**config.mk**
```make
export PLATFORM = ihp-sg13g2
export DESIGN_NAME = uart_tx_fifo
export DESIGN_NICKNAME = d
export VERILOG_FILES = /design/src/rtl/uart_tx_fifo.sv
export SDC_FILE = /design/constraint.sdc
export NUM_CORES = 1
export LEC_CHECK = 0
export ABC_AREA = 1
export BUFFER_PORTS_ARGS = -buffer_cell sg13g2_buf_2
export CAP_MARGIN = 20
export CELL_PAD_IN_SITES_DETAIL_PLACEMENT = 1
export CELL_PAD_IN_SITES_GLOBAL_PLACEMENT = 2
export CORE_MARGIN = 20
export CORE_UTILIZATION = 41
export CTS_CLUSTER_SIZE = 7
export DETAILED_ROUTE_END_ITERATION = 8
export PLACE_DENSITY = 0.84
export RECOVER_POWER = 100
export SLEW_MARGIN = 10
export SYNTH_ARGS = -nofsm -noshare
export SYNTH_HDL_FRONTEND = slang
export SYNTH_SLANG_ARGS = --single-unit
```
**constraint.sdc**
```tcl
create_clock -name clk -period 1.8 [get_ports clk]
set_input_delay 0.54 -clock clk [delete_from_list [all_inputs] [get_ports clk]]
set_output_delay 0.54 -clock clk [all_outputs]
set_load 0.02 [all_outputs]
```
**src/rtl/uart_tx_fifo.sv**
```systemverilog
// Transmit-side byte FIFO between the MMIO write port and the UART transmitter.
// First-word-fall-through: the head entry is always visible on deq_data while deq_valid is high.
module uart_tx_fifo #(
    parameter int WIDTH      = 8,
    parameter int DEPTH      = 16,
    parameter int ADDR_BITS  = $clog2(DEPTH),
    parameter int COUNT_BITS = $clog2(DEPTH + 1)
) (
    input  logic                  clk,
    input  logic                  reset,
    input  logic                  flush,
    input  logic [WIDTH-1:0]      enq_data,
    input  logic                  enq_valid,
    output logic                  enq_ready,
    output logic [WIDTH-1:0]      deq_data,
    output logic                  deq_valid,
    input  logic                  deq_ready,
    output logic [COUNT_BITS-1:0] count,
    output logic                  full,
    output logic                  empty,
    output logic                  overflow
);

    localparam logic [COUNT_BITS-1:0] COUNT_MAX = COUNT_BITS'(DEPTH);

    logic [WIDTH-1:0]      mem [DEPTH];
    logic [ADDR_BITS-1:0]  wr_ptr;
    logic [ADDR_BITS-1:0]  rd_ptr;
    logic [COUNT_BITS-1:0] count_q;
    logic                  overflow_q;

    logic enq_fire;
    logic deq_fire;
    logic write_en;

    // Status comes from the count register only, so no input reaches an output combinationally.
    assign full      = (count_q == COUNT_MAX);
    assign empty     = (count_q == '0);
    assign enq_ready = !full;
    assign deq_valid = !empty;
    assign count     = count_q;
    assign overflow  = overflow_q;
    assign deq_data  = mem[rd_ptr];

    assign enq_fire = enq_valid && enq_ready;
    assign deq_fire = deq_valid && deq_ready;
    assign write_en = enq_fire && !flush && !reset;

    // Storage carries no reset; stale contents are hidden behind deq_valid.
    always_ff @(posedge clk) begin
        if (write_en) begin
            mem[wr_ptr] <= enq_data;
        end
    end

    always_ff @(posedge clk) begin
        if (reset) begin
            wr_ptr  <= '0;
            rd_ptr  <= '0;
            count_q <= '0;
        end else if (flush) begin
            wr_ptr  <= '0;
            rd_ptr  <= '0;
            count_q <= '0;
        end else begin
            if (enq_fire) begin
                wr_ptr <= wr_ptr + ADDR_BITS'(1);
            end
            if (deq_fire) begin
                rd_ptr <= rd_ptr + ADDR_BITS'(1);
            end
            case ({enq_fire, deq_fire})
                2'b10:   count_q <= count_q + COUNT_BITS'(1);
                2'b01:   count_q <= count_q - COUNT_BITS'(1);
                default: count_q <= count_q;
            endcase
        end
    end

    // Sticky drop indicator; flush deliberately leaves it alone so software still sees the loss.
    always_ff @(posedge clk) begin
        if (reset) begin
            overflow_q <= 1'b0;
        end else if (!flush && enq_valid && full) begin
            overflow_q <= 1'b1;
        end
    end

endmodule

```
Word level (Yosys, flattened, before mapping)
Memories as Yosys holds them, arrays and structs flattened. A register that Yosys moved wholly into a read port is not among the register bits.
Cells that the tools add are included.

storage, ports and cells
  register bits = 14
  RAM bits = 128
  bits of input ports = 13
  output and inout port bits = 18
  memories kept = 1

operators by class
  add/sub/neg operators = 4
  equality and inequality tests = 3
  mux-type cells = 5
  reduce and logical (&&, ||, !) cells = 13

memories
  memory  words  width  rd ports  clocked after Yosys merged registers in  write ports  line  source
  mem     16     8      1         1                                        1            26    logic [WIDTH-1:0] mem [DEPTH];

operators with widths
  kind                                               number
  one-hot mux 5 bit (2 select lines)                 1
  adder 4 x 1 -> 4 bit (second input constant)       2
  two-way mux 4 bit                                  2
  logical AND 1 bit                                  6
  adder 5 x 1 -> 5 bit (second input constant)       1
  == test 5 bit (second input constant)              1
  zero test 5 bit                                    1
  subtractor 5 x 1 -> 5 bit (second input constant)  1
  zero test 1 bit                                    4
  == test 2 x 1 -> 1 bit (second input constant)     1
  == test 2 bit (second input constant)              1
  two-way mux 1 bit                                  2
  nonzero test 2 bit                                 1
  OR reduction 2 bit                                 1

Longest topological paths before layout
Gate-level depths: netlist (run 1).

  word-level depth = 7
  mapped depth = 13
  depth with buffers taken out = 13

Worst setup path after synthesis (run 1)
OpenSTA, ideal clock, no wires.

  path type = reg-to-output
  start = register with a tool-made name
  end = output deq_data[3]
  arrival time = 984 ps
  required time = 1260 ps
  setup slack = 276 ps
  stages on the path, launching flop included = 8
  buffers on the path = 3
  cell sequence = dfrbpq_1 > buf_1 > buf_1 > buf_1 > a21oi_1 > o21ai_1 > nand3_1 > a22oi_1

RTL lines
  element        line  source
  end, declared  15    output logic [WIDTH-1:0] deq_data,

==> results by group, run 1 <==
CTS
  – Clock Sinks: roughly 150
  – Clk buf depth: 3
  – CTS tree: built
  – Clk slew on worst S/H paths: around 0.03 ns
  – Count of hold-fix buffers inserted at cts: 0
  – Total CTS buffers: 49
  – Clock latency on the worst-skew pair: approximately 0.38 ns
  – H-tree depth: 5
  – Clock root cell: buf_8

Routing
  – Antenna-violating nets left: 0
  – Initial DRC count: 228
  – Routed wire per std cell: 25.7 um
  – Via count: ~6,100
  – WL final: roughly 29,000 um
  – Residual DRC: 0
  – Drt via density: around 5.5
  – 1st-pass router iterations: 6

Global route
  – Gr busiest metal: Metal2
  – GR Metal4 Demand/Resource: 0%
  – First-pass GRT wire length: 44,300 um
  – Tot GR Track Use: about 8.1%
  – Number of global-route vias before repair: approximately 6,500
  – Metal2 GRT Util: 20.6%
  – Total grt overflow: 0
  – Global routing usage on Metal3: between 10 and 15%
  – Largest net degree at the start of global routing: 17
  – Initial antenna violation count: 0

Pwr
  – VDD IR max: between 10 and 15 mV
  – Switch Pwr: around 1.5 mW
  – Logic pwr share: 4.8%
  – Power share of the sequential group: around 52%
  – P_leak: 884 nW
  – Overall Power: 8.84 mW
  – Clock group share of total power: between 40% and 50%
  – Switch share: 17.1%
  – Power Dens Cells: 536 nW/um^2
  – Internal: roughly 7.3 mW

Critical path
  – Reg2reg start: count[2]
  – Critical path class: register to output pin
  – Endpoint class of the critical path: output pin
  – RR Endpoint: mem[15][1]
  – Worst-case reg-to-reg path depth: 9
  – WP data arrival: approximately 1.4 ns
  – Crit-path max FO: 6
  – CP required: 1.26 ns
  – Crit start category: register
  – Setup slack, reg-to-reg: 0.04 ns

Min path
  – WHS Endpoint: rd_ptr[3]
  – Worst Min Path Start: rd_ptr[3]
  – Worst hold path type: register to register
  – WHS Path Cells: 1

Cells and area
  – Fin nets: 1,117
  – Area Overhead vs Synth: 27.6%
  – Antenna diodes: 0
  – Fraction of layout cells with a size suffix above 1: a little over an eighth
  – Most used cells in the layout excluding fill and tap cells: nand2_1, o21ai_1, tiehi
  – Most common cell after layout, fill and taps aside: nand2_1
  – Non-Filler Instances: 1,116

Logic synthesis
  – Ys flop type: dfrbpq_1
  – Sequential fraction of the synthesis area: roughly 55%
  – Syn avg cell area: 15.6 um^2
  – Warnings from Yosys: 1
  – Largest cells by area after synthesis: dfrbpq_1, o21ai_1, nand2_1, nand3_1, a21oi_1
  – Cell variety after synth: 27
  – Syn Std Cell Area: 12,900 um^2
  – Synth top area share: 55.3%
  – #FFs+latches synth: between 100 and 150
  – Biggest area consumer among synthesized cells: dfrbpq_1
  – Post-synthesis cell count: slightly above 800

STA
  – Final Critical Period: around 1.9 ns
  – Final worst slack: -0.121 ns
  – Hold_ws: 0.280 ns
  – Final Skew: approximately 0.0061 ns
  – Slew Viols, Final: 0
  – Period utilization: 107%
  – Final setup fails: 8
  – Max-slew headroom: 84.2%
  – Max-fanout violation count: 1
  – RSZ-0062 raised after global routing: true
  – Fmax achieved: between 500 and 600 MHz
  – Hold Vio Cnt, Final: 0
  – Worst slew pin tran: 0.395 ns

Placement
  – Final GP Congestion: 0.511
  – Detailed Place HPWL: 21,000 um
  – Post-place setup slack: 0.0817 ns
  – PortBufs: 30
  – Placed cells: 1,053

Flow run
  – Max-Cap Viols: 0

Floorplanning
  – Die Ht: 218 um
  – Total die area: 47,400 um^2
  – Chip width: 218 um
  – Initial Util: 42.0%
  – FP Rows: 46
  – I/O pins: 31
  – Core area: 30,800 um^2
  – Well Taps: 0

Status
  – Failing checks: fanout limit, setup timing
  – Status: finished with violations
-- flip-flops by register name (all words and copies together) (netlist names), named ones only --
name,count
overflow,1
rd_ptr,4
wr_ptr,4
mem,128
count,5
-- power by group through the flow --
stage / Combinational (mW) / Sequential, mW / Clock [mW]
after global placement: 0.398 / 4.60 / 0
after global routing: 0.473 / 4.57 / 4.06
after floorplan: 0.262 / 4.59 / 0
after CTS: 0.417 / 4.57 / 3.87
after detailed placement: 0.403 / 4.60 / 0
final: 0.421 / 4.56 / 3.86
-- cells by family after synthesis --
group           share of synthesized area [%]
compound gates                           16.4
flops                                    55.3
buf+inv                                  7.01
other cells                            0.0561
xor+xnor                                0.224
simple gates                             21.0
-- area by class of cell --
cell class | instances | area, um^2
fill | 2116 | 14300
sequential | 146 | 7160
multi-input combinational | 559 | 4810
clock buffer | 49 | 1500
timing repair buffer | 132 | 1500
tie | 146 | 1060
inverter | 70 | 397
clock inverter | 14 | 76.2
-- stage by stage --
step	setup TNS, ns	util [%]	area [um^2]
after floorplan	0	-	14000
after global placement	0	47.6	14700
after detailed placement	0	47.6	14700
after CTS	-0.791	53.9	16600
after global routing	-5.62	53.6	16500
final	-0.703	53.6	16500
-- worst max-delay path: stages, from the launching register on --
cell and delay, ns:
dfrbpq_2 0.19, buf_8 0.09, buf_2 0.11, a21oi_1 0.09, o21ai_1 0.07, nand3_1 0.06
nand3_1 0.18, nand2_1 0.08, buf_2 0.11
-- cell usage after synthesis (2+ instances only) --
cell / number
a21oi_1: 52
a22oi_1: 3
and2_1: 7
buf_1: 34
buf_2: 4
buf_4: 8
buf_8: 5
dfrbpq_1: 146
inv_1: 67
inv_2: 2
nand2_1: 171
nand2_2: 28
nand2b_1: 16
nand3_1: 67
nor2_1: 11
nor2_2: 5
nor2b_1: 5
nor2b_2: 2
nor3_1: 8
nor3_2: 2
nor4_2: 2
o21ai_1: 177
-- routing by layer --
layer	vias to the layer above	wire length [um]
Metal1	3273	-
Metal2	2810	15800
Metal3	59	12400
Metal4	0	445
Metal5	-	0
-- how the worst max path moves through the flow --
stage | depth (start not counted) | start | slack [ns] | end
5_1_grt | 9 | register | -0.23 | deq_data[4]
3_5_place_dp | 8 | reset | 0.08 | mem[0][5]
3_3_place_gp | 9 | register | 0.12 | deq_data[4]
4_1_cts | 9 | register | -0.11 | deq_data[6]
6_report | 8 | register | -0.12 | deq_data[0]
2_1_floorplan | 7 | register | 0.28 | deq_data[3]
-- what timing repair did --
action                     4_1_cts  5_1_grt
pin swaps                       24       13
setup endpoints to repair        8        8
resized for setup               61        6
gates cloned                     0        0
setup buffers                    0        0
No activity file was read; power rests on OpenSTA's default activity.
==> inputs of run 2 (changes only) <==
--- a/config.mk
+++ b/config.mk
@@ -5,17 +5,18 @@
 export SDC_FILE = /design/constraint.sdc
 export NUM_CORES = 1
 export LEC_CHECK = 0
-export ABC_AREA = 1
 export BUFFER_PORTS_ARGS = -buffer_cell sg13g2_buf_2
 export CAP_MARGIN = 20
 export CELL_PAD_IN_SITES_DETAIL_PLACEMENT = 1
 export CELL_PAD_IN_SITES_GLOBAL_PLACEMENT = 2
 export CORE_MARGIN = 20
-export CORE_UTILIZATION = 41
+export CORE_UTILIZATION = 45
 export CTS_CLUSTER_SIZE = 7
 export DETAILED_ROUTE_END_ITERATION = 8
-export PLACE_DENSITY = 0.84
+export HOLD_SLACK_MARGIN = 0.12
+export PLACE_DENSITY = 0.82
 export RECOVER_POWER = 100
+export SKIP_CTS_REPAIR_TIMING = 1
 export SLEW_MARGIN = 10
 export SYNTH_ARGS = -nofsm -noshare
 export SYNTH_HDL_FRONTEND = slang
==> run 2 against run 1 <==
Net effect:
- the run still ends with fanout limit, setup timing unresolved
- register-to-register slack gained 0.11 ns
- global-route usage shrank 0.80 points
- sequential share of layout area grew 2.9 points
- critical path depth shrank 3
- routed wire length shrank 21%
- first-iteration DRC count shrank 15%
- cell count shrank 34%
- hold slack gained 0.0026 ns
- maximum frequency grew 2.6%
- largest cell class unchanged
- largest power group unchanged
==> results by group, run 2 <==
Status
  – Status: finished with violations (unchanged)
  – Failing checks: fanout limit, setup timing (unchanged)

Pwr
  – VDD IR max: 6.50 mV (was 10.5 mV)
  – Clock group share of total power: 43.8% (was 43.6%)
  – Internal: 7.33 mW (about the same)
  – Power Dens Cells: 563 nW/um^2 (was 536 nW/um^2)
  – Switch Pwr: 1.38 mW (was 1.51 mW)
  – Power share of the sequential group: 52.3% (was 51.6%)
  – Switch share: 15.8% (was 17.1%)
  – Logic pwr share: 3.8% (was 4.8%)
  – P_leak: 767 nW (was 884 nW)

Critical path
  – Worst-case reg-to-reg path depth: 8 (was 9)
  – Critical path class: register to output pin (unchanged)
  – Reg2reg start: count[0] (was count[2])
  – WP data arrival: 1.33 ns (was 1.38 ns)
  – Crit start category: register (unchanged)
  – RR Endpoint: mem[7][7] (was mem[15][1])
  – Crit-path max FO: 8 (was 6)
  – Setup slack, reg-to-reg: 0.15 ns (was 0.04 ns)
  – CP required: 1.26 ns (about the same)
  – Endpoint class of the critical path: output pin (unchanged)

Routing
  – Routed wire per std cell: 30.8 um (was 25.7 um)
  – WL final: 22,600 um (was 28,700 um)
  – Antenna-violating nets left: 0 (unchanged)
  – Drt via density: 5.75 (was 5.50)
  – Residual DRC: 0 (unchanged)
  – 1st-pass router iterations: 4 (was 6)
  – Via count: 4,235 (was 6,142)
  – Initial DRC count: 193 (was 228)

Cells and area
  – FF+latch area: 7160 um^2 (about the same)
  – Most used cells in the layout excluding fill and tap cells: tiehi, dfrbpq_1, mux2_1 (was nand2_1, o21ai_1, tiehi)
  – Fin nets: 737 (was 1,117)
  – Area Overhead vs Synth: 23.9% (was 27.6%)
  – Filler cell count: 1,568 (was 2,116)
  – Most common cell after layout, fill and taps aside: tiehi (was nand2_1)
  – Antenna diodes: 0 (unchanged)
  – Multi-input logic area: 4690 um^2 (was 4810 um^2)
  – Fraction of layout cells with a size suffix above 1: 13.6% (was 13.7%)
  – Biggest register: mem (unchanged)
  – Non-Filler Instances: 736 (was 1,116)
  – Max reg flops: 128 (unchanged)

Floorplanning
  – Core area: 27,000 um^2 (was 30,800 um^2)
  – Die Ht: 207 um (was 218 um)
  – Initial Util: 46.2% (was 42.0%)
  – Total die area: 42,700 um^2 (was 47,400 um^2)
  – Chip width: 207 um (was 218 um)
  – I/O pins: 31 (unchanged)
  – FP Rows: 43 (was 46)
  – Well Taps: 0 (unchanged)

Logic synthesis
  – #FFs+latches synth: 146 (unchanged)
  – Syn Std Cell Area: 12,500 um^2 (was 12,900 um^2)
  – Cell with the most instances after synthesis: dfrbpq_1 (was o21ai_1)
  – Ys flop type: dfrbpq_1 (unchanged)
  – Cell variety after synth: 31 (was 27)
  – Sequential fraction of the synthesis area: 57.3% (was 55.3%)
  – Most frequent cells after synthesis: dfrbpq_1, mux2_1, mux4_1 (was o21ai_1, nand2_1, dfrbpq_1)
  – Biggest area consumer among synthesized cells: dfrbpq_1 (unchanged)
  – Syn avg cell area: 25.7 um^2 (was 15.6 um^2)
  – Largest cells by area after synthesis: dfrbpq_1, mux2_1, mux4_1, buf_1, buf_4 (was dfrbpq_1, o21ai_1, nand2_1, nand3_1, a21oi_1)
  – Post-synthesis cell count: 486 (was 827)
  – Warnings from Yosys: 1 (unchanged)
  – Synth top area share: 57.3% (was 55.3%)

CTS
  – Clock latency on the worst-skew pair: 0.37 ns (was 0.38 ns)
  – CTS tree: built (unchanged)
  – H-tree depth: 5 (unchanged)
  – Total CTS buffers: 49 (unchanged)
  – Clk slew on worst S/H paths: 0.03 ns (about the same)
  – Clock Sinks: 146 (unchanged)
  – Clk buf depth: 3 (unchanged)
  – Clock root cell: buf_8 (unchanged)

Placement
  – Final GP Congestion: 0.495 (was 0.511)
  – Placed cells: 669 (was 1,053)
  – PortBufs: 30 (unchanged)
  – Detailed Place HPWL: 16,200 um (was 21,000 um)

Global route
  – First-pass GRT wire length: 34,600 um (was 44,300 um)
  – Number of global-route vias before repair: 4,767 (was 6,536)
  – Largest net degree at the start of global routing: 17 (unchanged)
  – Initial antenna violation count: 0 (unchanged)
  – Tot GR Track Use: 7.35% (was 8.15%)
  – Total grt overflow: 0 (unchanged)

Min path
  – WHS Path Cells: 2 (was 1)
  – Worst Min Path Start: overflow (was rd_ptr[3])
  – WHS Endpoint: overflow (was rd_ptr[3])
  – Worst hold path type: register to register (unchanged)

STA
  – Slew Viols, Final: 0 (unchanged)
  – Max-slew headroom: 90.1% (was 84.2%)
  – Final Skew: 0.00358 ns (was 0.00614 ns)
  – Max-fanout violation count: 1 (unchanged)
  – RSZ-0062 raised after global routing: true (unchanged)
  – Final Critical Period: 1.87 ns (was 1.92 ns)
  – Final setup fails: 9 (was 8)
  – Final worst slack: -0.0717 ns (was -0.121 ns)
  – Hold_ws: 0.283 ns (was 0.280 ns)
  – Hold Vio Cnt, Final: 0 (unchanged)
  – Period utilization: 104% (was 107%)
  – Worst slew pin tran: 0.249 ns (was 0.395 ns)
  – Fmax achieved: 534 MHz (was 521 MHz)

Flow run
  – Max-Cap Viols: 0 (unchanged)
-- run 2: how the worst max path moves through the flow --
stage                     cells past startpoint  slack, ns           to      from
final                                         5      -0.07  deq_data[4]  register
after global routing                          6      -0.16  deq_data[5]  register
after CTS                                     6      -0.27  deq_data[5]  register
after detailed placement                      7       0.08    mem[7][1]     reset
after global placement                        7        0.1    mem[7][6]     reset
after floorplan                               5       0.11  deq_data[2]  register
-- run 2: cell type report --
type / count / share of cell area (%)
flip-flops and latches: 146 / 46.3
repair buffers: 95 / 6.04
multi-input cells: 279 / 30.4
clock inverters: 14 / 0.493
tie cells: 146 / 6.85
clock buffers: 49 / 9.73
inverters: 7 / 0.246
-- run 2: routing by layer --
layer	routed length (um)	track usage [%]	vias to the layer above
Metal1	-	-	2238
Metal2	12400	18.6	1958
Metal3	10000	11.6	39
Metal4	241	0.0736	0
Metal5	0	0	-
-- run 2: power groups by stage --
stage / logic [mW] / registers, mW / clock network, mW
after global routing: 0.371 / 4.56 / 4.01
after CTS: 0.334 / 4.56 / 3.85
after detailed placement: 0.330 / 4.59 / 0
final: 0.334 / 4.56 / 3.82
after floorplan: 0.237 / 4.58 / 0
after global placement: 0.324 / 4.59 / 0
-- run 2: metrics by stage --
step	utilization [%]	setup TNS [ns]	power [mW]	setup slack, ns	cell area [um^2]
floorplan	-	0	4.81	0.114	13500
global placement	51.1	0	4.92	0.0976	13800
detailed placement	51.1	0	4.92	0.0759	13800
CTS	56.9	-1.88	8.74	-0.268	15400
global route	57.3	-1.57	8.94	-0.164	15500
finish	57.3	-0.343	8.71	-0.0717	15500
-- run 2: worst max-delay path, cell delays in order (launching register included) --
cell and delay [ns]:
dfrbpq_2 0.21, buf_4 0.16, mux4_1 0.27, a22oi_1 0.13, nand2_1 0.09, buf_2 0.11
-- run 2: cell families (layout without fill, tap and decap cells) --
logic type | Yosys count | after routing | share of synthesized area (%)
XOR/XNOR | 10 | 10 | 1.16
buffers and inverters | 60 | 165 | 4.94
flip-flops | 146 | 146 | 57.3
multiplexers | 161 | 161 | 28.5
AO/OA/AOI/OAI | 27 | 27 | 2.32
other | 1 | 146 | 0.0582
AND/OR/NAND/NOR | 81 | 81 | 5.67
